`src/rtl/fs_block_fetch_pkg.sv`:
```
// Shared definitions for the coefficient block fetch/write path.
// Holds the fetch FSM state type, the plane segment type, the SRAM plane
// base addresses and the per-plane last block column, so that the block
// fetcher and the block writer walk the frame identically.
package fs_block_fetch_pkg;

  typedef enum logic [1:0] {
    S_FS_IDLE,
    S_FS_ISSUE,
    S_FS_DRAIN,
    S_FS_DONE
  } FS_state_type;

  typedef enum logic [1:0] {
    SEG_Y,
    SEG_U,
    SEG_V
  } segment_type;

  // SRAM word addresses of the coefficient planes
  localparam logic [17:0] FS_Y_BASE = 18'd76800;
  localparam logic [17:0] FS_U_BASE = 18'd153600;
  localparam logic [17:0] FS_V_BASE = 18'd192000;

  // Last block column / row index per plane
  localparam logic [5:0] FS_Y_C_END  = 6'd39;
  localparam logic [5:0] FS_UV_C_END = 6'd19;
  localparam logic [4:0] FS_R_END    = 5'd29;

  function automatic logic [5:0] fs_c_end(input segment_type seg);
    return (seg == SEG_Y) ? FS_Y_C_END : FS_UV_C_END;
  endfunction

endpackage

```
`src/rtl/fs_block_fetch_addr_gen.sv`:
```
// fs_addr_gen: combinational SRAM address for one coefficient of a block.
//   seg_i  : plane (Y/U/V)
//   rb_i   : block row 0..29
//   cb_i   : block column 0..39 (Y) / 0..19 (U,V)
//   r_i    : row within block 0..7
//   c_i    : column within block 0..7
//   addr_o : base + W*(8*rb + r) + 8*cb + c, W = 320 (Y) or 160 (U,V)
module fs_addr_gen
  import fs_block_fetch_pkg::*;
#(
  parameter logic [17:0] Y_BASE = FS_Y_BASE,
  parameter logic [17:0] U_BASE = FS_U_BASE,
  parameter logic [17:0] V_BASE = FS_V_BASE
) (
  input  segment_type  seg_i,
  input  logic [4:0]   rb_i,
  input  logic [5:0]   cb_i,
  input  logic [2:0]   r_i,
  input  logic [2:0]   c_i,
  output logic [17:0]  addr_o
);

  logic [17:0] row;
  logic [17:0] col;
  logic [17:0] row_off;
  logic [17:0] base;

  always_comb begin
    row     = {10'd0, rb_i, r_i};
    col     = {9'd0, cb_i, c_i};
    row_off = '0;
    base    = Y_BASE;
    case (seg_i)
      SEG_Y: begin
        // 320 = 256 + 64
        row_off = (row << 8) + (row << 6);
        base    = Y_BASE;
      end
      SEG_U: begin
        // 160 = 128 + 32
        row_off = (row << 7) + (row << 5);
        base    = U_BASE;
      end
      default: begin
        row_off = (row << 7) + (row << 5);
        base    = V_BASE;
      end
    endcase
    addr_o = base + row_off + col;
  end

endmodule

```
`src/rtl/fs_block_fetch.sv`:
```
// fs_block_fetch: fetches one 8x8 block of 16-bit pre-IDCT coefficients from
// SRAM per FS_start pulse and writes them, sign-extended to 32 bits, into the
// IDCT dual-port RAM at addresses 0..63. Blocks are walked Y (40x30), U (20x30),
// V (20x30), then back to Y.
// Ports:
//   CLOCK_50_I, Resetn (async, active-low)
//   FS_start        : one-cycle start pulse, only honoured while idle
//   FS_done         : one-cycle pulse once the block is in DP-RAM
//   FS_frame_done   : pulses with FS_done after the last V block
//   SRAM_address    : registered read address, holds while idle
//   SRAM_we_n       : tied high
//   SRAM_read_data  : coefficient, valid SRAM_LAT cycles after the address
//   dp_address / dp_write_data / dp_write_enable : DP-RAM write port
module fs_block_fetch
  import fs_block_fetch_pkg::*;
#(
  parameter logic [17:0] Y_BASE   = FS_Y_BASE,
  parameter logic [17:0] U_BASE   = FS_U_BASE,
  parameter logic [17:0] V_BASE   = FS_V_BASE,
  parameter int unsigned SRAM_LAT = 2
) (
  input  logic         CLOCK_50_I,
  input  logic         Resetn,
  input  logic         FS_start,
  output logic         FS_done,
  output logic         FS_frame_done,
  output logic [17:0]  SRAM_address,
  output logic         SRAM_we_n,
  input  logic [15:0]  SRAM_read_data,
  output logic [6:0]   dp_address,
  output logic [31:0]  dp_write_data,
  output logic         dp_write_enable
);

  FS_state_type        state_q, state_d;
  segment_type         seg_q, seg_d;
  logic [4:0]          rb_q, rb_d;
  logic [5:0]          cb_q, cb_d;
  logic [5:0]          k_q, k_d;
  logic [5:0]          wr_k_q, wr_k_d;
  logic [SRAM_LAT-1:0] vld_q, vld_d;
  logic [17:0]         addr_q, addr_d;
  logic [6:0]          dp_addr_q, dp_addr_d;
  logic [31:0]         dp_data_q, dp_data_d;
  logic                dp_we_q, dp_we_d;
  logic                done_q, done_d;
  logic                frame_q, frame_d;
  logic [17:0]         gen_addr;

  fs_addr_gen #(
    .Y_BASE (Y_BASE),
    .U_BASE (U_BASE),
    .V_BASE (V_BASE)
  ) u_addr_gen (
    .seg_i  (seg_q),
    .rb_i   (rb_q),
    .cb_i   (cb_q),
    .r_i    (k_q[5:3]),
    .c_i    (k_q[2:0]),
    .addr_o (gen_addr)
  );

  always_ff @(posedge CLOCK_50_I or negedge Resetn) begin
    if (!Resetn) begin
      state_q   <= S_FS_IDLE;
      seg_q     <= SEG_Y;
      rb_q      <= '0;
      cb_q      <= '0;
      k_q       <= '0;
      wr_k_q    <= '0;
      vld_q     <= '0;
      addr_q    <= '0;
      dp_addr_q <= '0;
      dp_data_q <= '0;
      dp_we_q   <= 1'b0;
      done_q    <= 1'b0;
      frame_q   <= 1'b0;
    end else begin
      state_q   <= state_d;
      seg_q     <= seg_d;
      rb_q      <= rb_d;
      cb_q      <= cb_d;
      k_q       <= k_d;
      wr_k_q    <= wr_k_d;
      vld_q     <= vld_d;
      addr_q    <= addr_d;
      dp_addr_q <= dp_addr_d;
      dp_data_q <= dp_data_d;
      dp_we_q   <= dp_we_d;
      done_q    <= done_d;
      frame_q   <= frame_d;
    end
  end

  always_comb begin
    state_d   = state_q;
    seg_d     = seg_q;
    rb_d      = rb_q;
    cb_d      = cb_q;
    k_d       = k_q;
    wr_k_d    = wr_k_q;
    addr_d    = addr_q;
    dp_addr_d = dp_addr_q;
    dp_data_d = dp_data_q;
    dp_we_d   = 1'b0;
    done_d    = 1'b0;
    frame_d   = 1'b0;
    // vld_q[i] marks a read issued i+1 edges ago; the oldest stage lines up
    // with valid SRAM_read_data.
    vld_d     = vld_q << 1;

    // Writes are strictly in issue order, so a running count gives dp_address.
    if (vld_q[SRAM_LAT-1]) begin
      dp_we_d   = 1'b1;
      dp_addr_d = {1'b0, wr_k_q};
      dp_data_d = {{16{SRAM_read_data[15]}}, SRAM_read_data};
      wr_k_d    = wr_k_q + 6'd1;
    end

    case (state_q)
      S_FS_IDLE: begin
        if (FS_start) begin
          state_d = S_FS_ISSUE;
          k_d     = '0;
          wr_k_d  = '0;
        end
      end
      S_FS_ISSUE: begin
        addr_d   = gen_addr;
        vld_d[0] = 1'b1;
        k_d      = k_q + 6'd1;
        if (k_q == 6'd63) begin
          state_d = S_FS_DRAIN;
        end
      end
      S_FS_DRAIN: begin
        if (vld_q[SRAM_LAT-1] && (wr_k_q == 6'd63)) begin
          state_d = S_FS_DONE;
        end
      end
      S_FS_DONE: begin
        done_d  = 1'b1;
        state_d = S_FS_IDLE;
        if (cb_q == fs_c_end(seg_q)) begin
          cb_d = '0;
          if (rb_q == FS_R_END) begin
            rb_d = '0;
            case (seg_q)
              SEG_Y:   seg_d = SEG_U;
              SEG_U:   seg_d = SEG_V;
              default: begin
                seg_d   = SEG_Y;
                frame_d = 1'b1;
              end
            endcase
          end else begin
            rb_d = rb_q + 5'd1;
          end
        end else begin
          cb_d = cb_q + 6'd1;
        end
      end
      default: state_d = S_FS_IDLE;
    endcase
  end

  assign FS_done         = done_q;
  assign FS_frame_done   = frame_q;
  assign SRAM_address    = addr_q;
  assign SRAM_we_n       = 1'b1;
  assign dp_address      = dp_addr_q;
  assign dp_write_data   = dp_data_q;
  assign dp_write_enable = dp_we_q;

endmodule

```
`config.mk`:
```
export PLATFORM = asap7
export DESIGN_NAME = fs_block_fetch
export DESIGN_NICKNAME = d
export VERILOG_FILES = /design/src/rtl/fs_block_fetch_pkg.sv /design/src/rtl/fs_block_fetch_addr_gen.sv /design/src/rtl/fs_block_fetch.sv
export SDC_FILE = /design/constraint.sdc
export NUM_CORES = 1
export LEC_CHECK = 0
export CAP_MARGIN = 20
export CORE_ASPECT_RATIO = 0.9
export CORE_MARGIN = 0.5
export CORE_UTILIZATION = 23
export CORNER = TC
export DETAILED_ROUTE_END_ITERATION = 7
export DONT_BUFFER_PORTS = 1
export MAX_ROUTING_LAYER = M5
export PLACE_DENSITY = 0.49
export SYNTH_ARGS = -nofsm -noshare
export SYNTH_HDL_FRONTEND = slang
export SYNTH_SLANG_ARGS = --single-unit
```
`constraint.sdc`:
```
# times in ps, capacitances in fF
create_clock -name CLOCK_50_I -period 1223 [get_ports CLOCK_50_I]
set_clock_uncertainty 20 [all_clocks]
set_input_delay 122.3 -clock CLOCK_50_I [delete_from_list [all_inputs] [get_ports CLOCK_50_I]]
set_output_delay 122.3 -clock CLOCK_50_I [all_outputs]
set_load 0.5 [all_outputs]
```
After elaboration in Yosys (flattened, before gate mapping)
Cells that the tools add are included.
{ "totals": {"ff_bits": 72, "inputBits": 19, "wordCells": 63} }
{ "classes": {"add_sub_neg": 8, "eq_ne": 11, "mux": 22, "reduce_logical": 9} }
{ "ops": {"columns": ["op", "n"], "rows": [
  ["$mux 6", 6],
  ["$pmux 18 s2", 1],
  ["$add 18x18->18", 1],
  ["$add 18x9->18", 1],
  ["$add 6x1->6 const B", 3],
  ["$add 16x14->17", 1],
  ["$mux 17", 1],
  ["$add 15x13->16", 1],
  ["$eq 6x6->1 const B", 2],
  ["$pmux 6 s2", 1],
  ["$pmux 2 s4", 1],
  ["$mux 1", 7],
  ["$eq 6x6->1", 1],
  ["$mux 2", 3],
  ["$ne 2x2->1 const B", 3],
  ["$reduce_and 3->1", 2],
  ["$add 5x1->5 const B", 1],
  ["$eq 5x5->1 const B", 1],
  ["$mux 5", 1],
  ["$eq 2x1->1 const B", 2],
  ["$eq 2x2->1 const B", 2],
  ["$logic_not 2->1", 2],
  ["$pmux 2 s2", 1],
  ["$reduce_and 2->1", 2],
  ["3 further kinds", 3]
]} }

Depth between registers and ports, before layout
Gate-level depths: netlist of the first run.
{ "depth": {"depth_word": 6, "depth_mapped": 15} }

Cells and area by module
A second synthesis of the first run with hierarchy kept.
{ "unflattened": {"hier_cells": 529, "area_unflattened_um2": 70.057} }
{ "modules_own_cells": {"columns": ["module", "instances", "cells_each", "area_per_inst_um2", "seq_area_each_um2"], "rows": [
  ["fs_block_fetch", 1, 351, 50.126, 27.294],
  ["fs_addr_gen", 1, 178, 19.931, 0.000]
]} }

Worst setup path before layout of the first run
OpenSTA, ideal clock, no wires.
{ "synth_path": {"path_kind": "flip-flop to flip-flop", "startpoint": "reg k_q[5]", "endpoint": "reg addr_q[15] (netlist: SRAM_address[15])", "setup_ps": 28.4, "arrival_ps": 513.2, "path_slack_ps": 661.3, "stages_incl_launch_ff": 16, "path_buffers": 1, "period_less_slack_ps": 561.7, "path_cell_list": "DFFASRHQNx1 -> BUFx6f -> OR2x2 -> FAx1 -> XNOR2x2 -> XNOR2x2 -> NAND2x1 -> OA211x2 -> AO32x1 -> OR2x2 -> FAx1 -> NAND2x1 -> OA21x2 -> AO21x1 -> AND4x1 -> OAI22x1"} }
{ "synth_via": {"elab_chain_cells": 4, "elab_cells_between_ends": 5, "cone_classes": "add/sub: 4; mux: 1"} }
{ "synth_rtl": {"columns": ["element", "line_no", "rtl"], "rows": [
  ["start: declaration", "fs_block_fetch.sv:39", "logic [5:0] k_q, k_d;"],
  ["start signal: assignment", "fs_block_fetch.sv:83", "k_q <= k_d;"],
  ["$add 16x14->17 or $add 15x13->16 (tied branches)", "fs_block_fetch_addr_gen.sv:36, fs_block_fetch_addr_gen.sv:41, fs_block_fetch_addr_gen.sv:45", null],
  ["$mux 17 (*)", null, null],
  ["$add 18x18->18 (*)", "fs_block_fetch_addr_gen.sv:49", "addr_o = base + row_off + col;"],
  ["$add 18x9->18 (*)", "fs_block_fetch_addr_gen.sv:49", null],
  ["end signal: assignment", "fs_block_fetch.sv:86", "addr_q <= addr_d;"],
  ["end: declaration", "fs_block_fetch.sv:42", "logic [17:0] addr_q, addr_d;"]
]} }
Every way passes the cells marked *; elsewhere a longest branch is shown, timed or not.
A chain may end at the register's enable or synchronous reset.

Worst setup path after layout of the first run
{ "layout_path": {"startpoint": "reg seg_q[1]", "endpoint": "reg addr_q[15] (netlist: SRAM_address[15])"} }
{ "layout_via": {"elab_chain_cells": 4, "elab_cells_between_ends": 6, "cone_classes": "add/sub: 2; eq/ne: 1; mux: 2; reduce/logical: 1"} }
{ "layout_rtl": {"columns": ["element", "line_no", "rtl"], "rows": [
  ["start: declaration", "fs_block_fetch.sv:36", "segment_type seg_q, seg_d;"],
  ["start signal: assignment", "fs_block_fetch.sv:80", "seg_q <= seg_d;"],
  ["$eq 2x1->1 or $logic_not 2->1 (tied branches)", "fs_block_fetch_addr_gen.sv:33", "case (seg_i)"],
  ["$pmux 18 s2 or $mux 17 (tied branches)", null, null],
  ["$add 18x18->18 (*)", "fs_block_fetch_addr_gen.sv:49", null],
  ["$add 18x9->18 (*)", "fs_block_fetch_addr_gen.sv:49", null]
]} }
Marked as above.

==> results.toml, run 1 <==
[status]
status = "finished clean"

[clocking]
insertion_delay_ps = 67
numCtsBuffers = 9
cts_sinks = 72
cts-root-buf = "BUFx4"
cts_tree = "built"
post_cts_resized = 0
cts_setup_buffers = 0
path_clk_slew_ps = 30
hold_buffers = 0
clockBufferDepth = 2
htree_levels = 3

[synth]
synthTopCellsByCount = "DFFASRHQNx1 (72), INVx1 (71), AO21x1 (45), BUFx2 (35), NAND2x1 (29)"
synth_area_sq_um = 64.5
synth-seq-cells = 72
avgSynthCellArea_sq_um = 0.134
async_flop_share = 1.00
synth.most_common_cell = "DFFASRHQNx1"
netlist_top_cells_area = "DFFASRHQNx1 (42%), AO21x1 (6.1%), INVx1 (4.8%)"
synth_top_flop_cell = "DFFASRHQNx1"
synth.yosys.seq_area_share = 0.423
synth_top_area_cell = "DFFASRHQNx1"
ys_warn_count = 1
netlist_instances = 481
synth_cell_types = 40
yosys.area.top_type_share = 0.423

[place]
placed_area_sq_um = 67.7
portBuffers = 0
dp_hpwl_um = 891
place_ws_ps = 599
globalplace.congestion = 0.558

[power_and_ir_drop]
pwr-share-comb = 0.273
powerDensity_nw_per_um2 = 2650
ir_worst_vdd_mv = 0.505
p_switching_uw = 68.6
p_int_uw = 117
power_frac_seq = 0.464
p_sw_frac = 0.371
leakage_uw = 0.0513
p_total_uw = 185
pwr-share-clk = 0.263

[worst_setup_path]
path_cells = "NAND2x1 -> AO21x1 -> FAx1 -> MAJx2 -> MAJx2 -> AO32x1 -> OR2x2 -> FAx1 -> NAND2x1 -> OA21x2 -> AO21x1 -> AND4x1 -> OAI22x1"
cpLargestDelayFamily = "simple AND/OR/NAND/NOR gates"
cpPeakStageDelay_ps = 120
cp-end-kind = "flip-flop"
cp_slowest_cell = "DFFASRHQNx1"
cp_num_buf_inv = 0
crit_fanout = 17
start_kind = "flip-flop"
critPathKind = "flip-flop to flip-flop"
crit_arrival_ps = 663
required_ps = 1253

[die]
ioPinCount = 80
die-area_sq_um = 315
core_sq_um = 276
rows = 58
initial_core_util = 0.234
die_h_um = 16.9
die_w_um = 18.7

[global_route]
grt_overflow = 0
grt_pass1_wl_mm = 1.98
grt_pass1_vias = 3802
grt_max_degree = 73
grtUsageTotal = 0.0645

[finish]
regArea_sq_um = 27.3
drive_gt1_frac = 0.230
nFillCells = 1219
syn2layout_area_growth_pct = 8.21
final_nets = 544
multi_input_area_sq_um = 30.5
fin_area_sq_um = 69.8
num_antenna_cells = 0

[sta]
grt_setup_unrepaired = "false"
maxSlewViolCount = 0
fmax_mhz = 1580
period_minus_slack_ps = 633
setup-tns-final_ps = 0
hold_ws_ps = 6.70
tightest_slew_ps = 229
setup_slack_ps = 590
slew_headroom = 0.283
setup_viol = 0
finalCritPeriodShare = 0.518
hold_viol_final = 0

[route]
dr.pass1.iters = 4
drtIter0Drc = 153
wl_per_cell_um = 1.95
m2_length_um = 528
wirelength_mm = 1.26
ant_nets = 0
vias_per_cell = 6.53
dr_wl_m4_um = 108
drc = 0
wl_m3_um = 591
vias = 4195

[flow_run]
drv_cap = 0

[min_path]
hp-class = "input port to asynchronous set/reset pin"
## final timing paths
| path | to | depth (start not counted) | startpoint | slack (ps) |
|---|---|---|---|---|
| worst max-delay path | SRAM_address[15]$_DFFE_PN0P_ | 13 | seg_q[1]$_DFFE_PN0P_ | 590 |
| worst min-delay path | dp_address[4]$_DFFE_PN0P_ | 0 | Resetn | 7 |
| worst max register to register | SRAM_address[15]$_DFFE_PN0P_ | 13 | seg_q[1]$_DFFE_PN0P_ | 590 |
| worst min register to register | vld_q[1]$_DFF_PN0_ | 1 | vld_q[0]$_DFF_PN0_ | 27 |
| max in group asynchronous | rb_q[4]$_DFFE_PN0P_ | 0 | Resetn | 1139 |
| min in group CLOCK_50_I | vld_q[1]$_DFF_PN0_ | 1 | vld_q[0]$_DFF_PN0_ | 27 |
## placed cells by master (no fill, tap or decap), types with 2 or more instances in the layout
cell,Yosys,routed
AOI21x1,10,10
AOI22x1,2,2
AO221x1,2,2
OA21x2,25,25
AO32x1,3,3
FAx1,4,4
AND3x1,21,21
AND2x2,28,28
TIEHIx1,1,73
AND4x1,4,4
MAJx2,3,3
INVx1,71,71
OR3x1,24,24
INVx6,0,2
OR4x1,8,8
OAI21x1,15,15
BUFx4,0,9
NAND3x1,3,3
XNOR2x2,10,10
OA211x2,10,10
INVx4,0,2
NOR2x1,9,9
OR2x2,17,17
NOR3x1,3,3
CKINVDCx6p67,0,2
NAND2x1,29,29
AO21x1,45,45
DFFASRHQNx1,72,72
XOR2x2,6,6
## state kept, by name, indices dropped and copies added (netlist names)
signal           cells
seg_q                2
dp_write_enable      1
state_q              2
cb_q                 6
dp_address           6
rb_q                 5
k_q                  6
wr_k_q               6
dp_write_data       16
FS_frame_done        1
FS_done              1
SRAM_address        18
vld_q                2
## through the flow
| stage | instances | util |
|---|---|---|
| 3_5_place_dp | 626 | 0.245 |
| 6_report | 642 | 0.253 |
| 3_3_place_gp | 626 | 0.245 |
| 4_1_cts | 642 | 0.253 |
| 5_1_grt | 642 | 0.253 |
| 2_1_floorplan | 553 | - |
## kinds of logic after synthesis
logic type	share of synthesized area
AND/OR/NAND/NOR	0.216
AO/OA/AOI/OAI	0.197
buffers and inverters	0.102
flip-flops	0.423
XOR/XNOR	0.0425
adder cells (fa/ha/maj)	0.0188
other	0.00136
## power by group through the flow
| stage | Clock, uW | Combinational, uW | Sequential [uW] |
|---|---|---|---|
| final | 48.6 | 50.6 | 86.0 |
| after global routing | 52.5 | 54.2 | 87.0 |
| after CTS | 50.3 | 51.3 | 86.1 |
| after detailed placement | 0 | 51.1 | 87.9 |
| after global placement | 0 | 50.7 | 87.6 |
| after floorplan | 0 | 51.9 | 83.6 |
## metal layers
layer / GRT usage / vias up / part of all wire
M1: - / 1562 / -
M2: 0.121 / 2402 / 0.42
M3: 0.0925 / 207 / 0.47
M4: 0.0198 / 24 / 0.086
M5: 0.0108 / 0 / 0.022
M6: - / 0 / 0
M7: - / - / 0
## area by class of cell
cell class                      instances  area share
Inverter                               71      0.0445
Sequential cell                        72       0.391
Tap cell                              116      0.0485
Tie cell                               74      0.0464
Clock inverter                          7      0.0173
Timing Repair Buffer                    1     0.00125
Multi-Input combinational cell        292       0.438
Clock buffer                            9      0.0132
No activity file was read; power rests on OpenSTA's default activity.
==> run 2, diff against run 1 <==
--- a/config.mk
+++ b/config.mk
@@ -13,7 +13,7 @@
 export DETAILED_ROUTE_END_ITERATION = 7
 export DONT_BUFFER_PORTS = 1
 export MAX_ROUTING_LAYER = M5
-export PLACE_DENSITY = 0.49
+export PLACE_DENSITY = 0.5
 export SYNTH_ARGS = -nofsm -noshare
 export SYNTH_HDL_FRONTEND = slang
 export SYNTH_SLANG_ARGS = --single-unit
==> constraint.sdc (replaced) <==
# times in ps, capacitances in fF
create_clock -name CLOCK_50_I -period 540 [get_ports CLOCK_50_I]
set_clock_uncertainty 20 [all_clocks]
set_input_delay 54 -clock CLOCK_50_I [delete_from_list [all_inputs] [get_ports CLOCK_50_I]]
set_output_delay 54 -clock CLOCK_50_I [all_outputs]
set_load 0.5 [all_outputs]
==> run 2 against run 1 <==
Via count is 7.1% higher. Critical path depth is 1 higher. Clock power is 110% higher. First-iteration DRC count is 31% lower. Sequential cell count stayed put. Hold slack better by 1.8 ps. Worst setup slack worse by 580 ps. Critical endpoint unchanged. Largest power group unchanged.
==> results.toml, run 2 (synthesized netlist as in run 1, its figures left out) <==
[status]
status = "finished clean"

[clocking]
cts_sinks = 72
htree_levels = 3
clockBufferDepth = 2
insertion_delay_ps = 66
cts_tree = "built"
path_clk_slew_ps = 27
cts-root-buf = "BUFx4"
numCtsBuffers = 9

[route]
vias_per_cell = 6.28
m2_length_um = 543
wirelength_mm = 1.33
vias = 4494
wl_m3_um = 656
drtIter0Drc = 105
ant_nets = 0
dr_wl_m4_um = 103
dr.pass1.iters = 4
drc = 0
wl_per_cell_um = 1.86

[sta]
setup-tns-final_ps = 0
maxSlewViolCount = 0
tightest_slew_ps = 200
finalCritPeriodShare = 0.980
hold_viol_final = 0
period_minus_slack_ps = 529
slew_headroom = 0.376
grt_setup_unrepaired = "true"
hold_ws_ps = 8.54
setup_viol = 0
fmax_mhz = 1890

[worst_setup_path]
crit_fanout = 6
cp-end-kind = "flip-flop"
critPathKind = "flip-flop to flip-flop"
crit_arrival_ps = 555
required_ps = 566
start_kind = "flip-flop"

[global_route]
grt_max_degree = 45
grt_overflow = 0
grtUsageTotal = 0.0668
grt_pass1_wl_mm = 2.04
grt_pass1_vias = 4099

[flow_run]
drv_cap = 0

[place]
globalplace.congestion = 0.594
dp_hpwl_um = 934
portBuffers = 0
post-place-cells = 641

[die]
initial_core_util = 0.234
core_sq_um = 276
rows = 58
die_h_um = 16.9
die-area_sq_um = 315
die_w_um = 18.7
ioPinCount = 80

[finish]
fin_util = 0.272
num_antenna_cells = 0
final_cell_count_no_fill = 716
mostFrequentLayoutCell = "TIEHIx1"
syn2layout_area_growth_pct = 16.3
final_nets = 618
most-common-layout-cells = "TIEHIx1 (73), DFFASRHQNx1 (72), INVx1 (71)"
drive_gt1_frac = 0.325
largest_register_ffs = 18

[min_path]
hp-class = "input port to flip-flop"

[power_and_ir_drop]
ir_worst_vdd_mv = 1.32
powerDensity_nw_per_um2 = 5720
leakage_uw = 0.0587
-- run 2: cell count changes in the layout (fill, tap and decap cells not counted) --
cell,before,now
INVx4,2,1
BUFx8,0,1
INVx3,0,3
BUFx2,0,54
CKINVDCx6p67,2,0
BUFx3,1,21
INVx5,1,0
-- run 2: cell type report --
cell class	instances	area, sq um
fill	1208	201
tie	74	3.24
multi-input combinational	292	30.5
timing repair buffer	75	5.88
inverter	71	3.11
clock inverter	6	0.539
clock buffer	10	0.991
sequential	72	27.3
tap	116	3.38
-- run 2: worst paths after layout --
kind	slack [ps]	cells after the start	startpoint	end
max	11	14	k_q[5]$_DFFE_PN0P_	SRAM_address[15]$_DFFE_PN0P_
min	9	3	FS_start	wr_k_q[2]$_DFF_PN0_
max reg2reg	11	14	k_q[5]$_DFFE_PN0P_	SRAM_address[15]$_DFFE_PN0P_
min reg2reg	27	1	vld_q[0]$_DFF_PN0_	vld_q[1]$_DFF_PN0_
max in group asynchronous	369	5	Resetn	k_q[0]$_DFFE_PN0P_
min in group asynchronous	14	4	Resetn	SRAM_address[3]$_DFFE_PN0P_
-- run 2: per-layer routing --
layer  track usage  up-vias  share of wire
M1               -     1710              -
M2           0.117     2557           0.41
M7               -        -              0
M4          0.0179       35          0.078
M6               -        0              0
M5          0.0110        0          0.019
M3           0.104      192           0.49
-- run 2: metrics by stage --
step	area [sq um]	total power (uW)	worst slack (ps)
global route	75.0	448	-4.74
detailed placement	69.0	319	8.29
floorplan	67.6	307	-17.3
CTS	73.7	430	4.68
global placement	69.0	316	15.8
finish	75.0	429	10.5
-- run 2: critical path, cell delays in order, from the launching register on --
cell         delay (ps)
DFFASRHQNx1          64
OR2x2                30
FAx1                 44
XNOR2x2              49
XNOR2x2              37
NAND2x1              10
OA211x2              42
AO32x1               40
OR2x2                30
FAx1                 44
NAND2x1              15
OA21x2               30
AO21x1               23
AND4x1               18
OAI22x1              13
-- run 2: timing repair --
item	in CTS	in global routing
hold buffers	43	11
endpoints found under the setup margin	0	2
setup buffers	0	5
endpoints found under the hold margin	97	11
-- run 2: power by group --
group / switching [uW] / total (uW) / internal, uW / leakage, uW
registers: 20.6 / 187 / 167 / 0.0119
logic: 71.2 / 141 / 69.5 / 0.0451
clock network: 63.5 / 101 / 37.6 / 0.00178
==> run 3, diff against run 2 <==
--- a/config.mk
+++ b/config.mk
@@ -12,7 +12,6 @@
 export CORNER = TC
 export DETAILED_ROUTE_END_ITERATION = 7
 export DONT_BUFFER_PORTS = 1
-export MAX_ROUTING_LAYER = M5
 export PLACE_DENSITY = 0.5
 export SYNTH_ARGS = -nofsm -noshare
 export SYNTH_HDL_FRONTEND = slang
==> run 3 against run 2 <==
Critical path type unchanged. Clock power about the same. Die area unchanged. Critical endpoint unchanged. Combinational power about the same.
==> results.toml, run 3 (synthesized netlist as in run 1, its figures left out) <==
[clocking]
insertion_delay_ps = 65
cts-root-buf = "BUFx4"
cts_tree = "built"
htree_levels = 3
numCtsBuffers = 9
path_clk_slew_ps = 25
clockBufferDepth = 2
cts_sinks = 72

[worst_setup_path]
path_cells = "OR2x2 -> FAx1 -> XNOR2x2 -> XNOR2x2 -> NAND2x1 -> OA211x2 -> AO32x1 -> OR2x2 -> FAx1 -> NAND2x1 -> OA21x2 -> AO21x1 -> AND4x1 -> OAI22x1"
cpPeakStageDelay_ps = 65
cp_num_buf_inv = 0
cp-end-kind = "flip-flop"
crit_fanout = 6
start_kind = "flip-flop"
cpLargestDelayFamily = "compound AO/OA/AOI/OAI gates"
crit_arrival_ps = 553
required_ps = 565
cp_slowest_cell = "DFFASRHQNx1"
critPathKind = "flip-flop to flip-flop"

[power_and_ir_drop]
leakage_uw = 0.0587
power_frac_seq = 0.438
p_switching_uw = 154
powerDensity_nw_per_um2 = 5710
p_int_uw = 273
p_sw_frac = 0.361
pwr-share-comb = 0.328
pwr-share-clk = 0.235
ir_worst_vdd_mv = 1.39

[sta]
finalCritPeriodShare = 0.978
fmax_mhz = 1890
setup_viol = 0
tightest_slew_ps = 128
setup_slack_ps = 11.9
hold_ws_ps = 5.92
maxSlewViolCount = 0
slew_headroom = 0.600
period_minus_slack_ps = 528
hold_viol_final = 0
grt_setup_unrepaired = "true"

[global_route]
grt_pass1_vias = 4167
grt_overflow = 0
grtUsageTotal = 0.0519
grt_pass1_wl_mm = 2.07
grt_max_degree = 45

[place]
dp_hpwl_um = 933
portBuffers = 0
globalplace.congestion = 0.547
place_ws_ps = 13.0

[finish]
largest_register_ffs = 18
most-common-layout-cells = "TIEHIx1 (73), DFFASRHQNx1 (72), INVx1 (71)"
final_nets = 617
mostFrequentLayoutCell = "TIEHIx1"
nFillCells = 1214
drive_gt1_frac = 0.324
num_antenna_cells = 0
syn2layout_area_growth_pct = 16.1

[die]
core_sq_um = 276
initial_core_util = 0.234
ioPinCount = 80
die_w_um = 18.7
die_h_um = 16.9
die-area_sq_um = 315
rows = 58

[route]
wl_per_cell_um = 1.86
m2_length_um = 532
ant_nets = 0
dr.pass1.iters = 3
drtIter0Drc = 115
drc = 0
wirelength_mm = 1.33
dr_wl_m4_um = 127
vias = 4549
wl_m3_um = 649
vias_per_cell = 6.36

[status]
status = "finished clean"

[flow_run]
drv_cap = 0

[min_path]
hp-class = "input port to asynchronous set/reset pin"
-- run 3: changes by cell type in the layout (fill, tap and decap cells not counted) --
cell   delta
BUFx2     -1
-- run 3: worst reg2reg max path, delay by kind of cell, from the launching register on --
family	cells	stage delay [ps]
AOI/OAI and AO/OA	5	149
and+or+nand+nor	5	104
adders and majority gates	2	86
xor gates and xnor gates	2	85
DFF	1	65
-- run 3: timing repair --
action	4_1_cts	5_1_grt
hold buffers	38	15
hold endpoints to repair	97	15
endpoints found under the setup margin	0	2
setup buffers	0	5
-- run 3: layout make-up --
cell class	count	area (sq um)	share of cell area
Timing Repair Buffer	74	5.80	0.0775
Inverter	71	3.11	0.0415
Tie cell	74	3.24	0.0432
Tap cell	116	3.38	0.0452
Sequential cell	72	27.3	0.364
Clock buffer	10	0.991	0.0132
Multi-Input combinational cell	292	30.5	0.408
Clock inverter	6	0.539	0.00720
-- run 3: through the flow --
step	utilization	cells	power (uW)	setup TNS [ps]	area, sq um
after floorplan	-	553	307	-19.5	67.6
after global placement	0.250	641	316	0	69.0
after detailed placement	0.250	641	319	0	69.0
after CTS	0.266	695	429	0	73.4
after global routing	0.272	715	447	-0.833	74.9
final	0.272	715	428	0	74.9
-- run 3: power groups by stage --
stage                     Combinational [uW]  Clock [uW]  Sequential (uW)
after floorplan                          118           0              189
after global placement                   126           0              191
after detailed placement                 127           0              191
after CTS                                138         103              187
after global routing                     150         108              189
final                                    140         100              187
-- run 3: per-layer routing --
metal  part of all wire  track usage  up-vias
M1                    -            -     1708
M2                 0.40        0.121     2566
M3                 0.49        0.102      245
M4                0.095       0.0210       30
M5                0.015      0.00905        0
M6                    0            0        0
M7                    0            0        -
-- run 3: worst paths after layout --
path | slack (ps) | cells past startpoint | to | startpoint
worst min register to register | 27 | 1 | vld_q[1]$_DFF_PN0_ | vld_q[0]$_DFF_PN0_
worst max-delay path | 12 | 14 | SRAM_address[15]$_DFFE_PN0P_ | k_q[5]$_DFFE_PN0P_
worst max register to register | 12 | 14 | SRAM_address[15]$_DFFE_PN0P_ | k_q[5]$_DFFE_PN0P_
min in group CLOCK_50_I | 11 | 3 | wr_k_q[2]$_DFF_PN0_ | FS_start
max in group asynchronous | 402 | 4 | SRAM_address[2]$_DFFE_PN0P_ | Resetn
worst min-delay path | 6 | 3 | state_q[0]$_DFFE_PN0P_ | Resetn
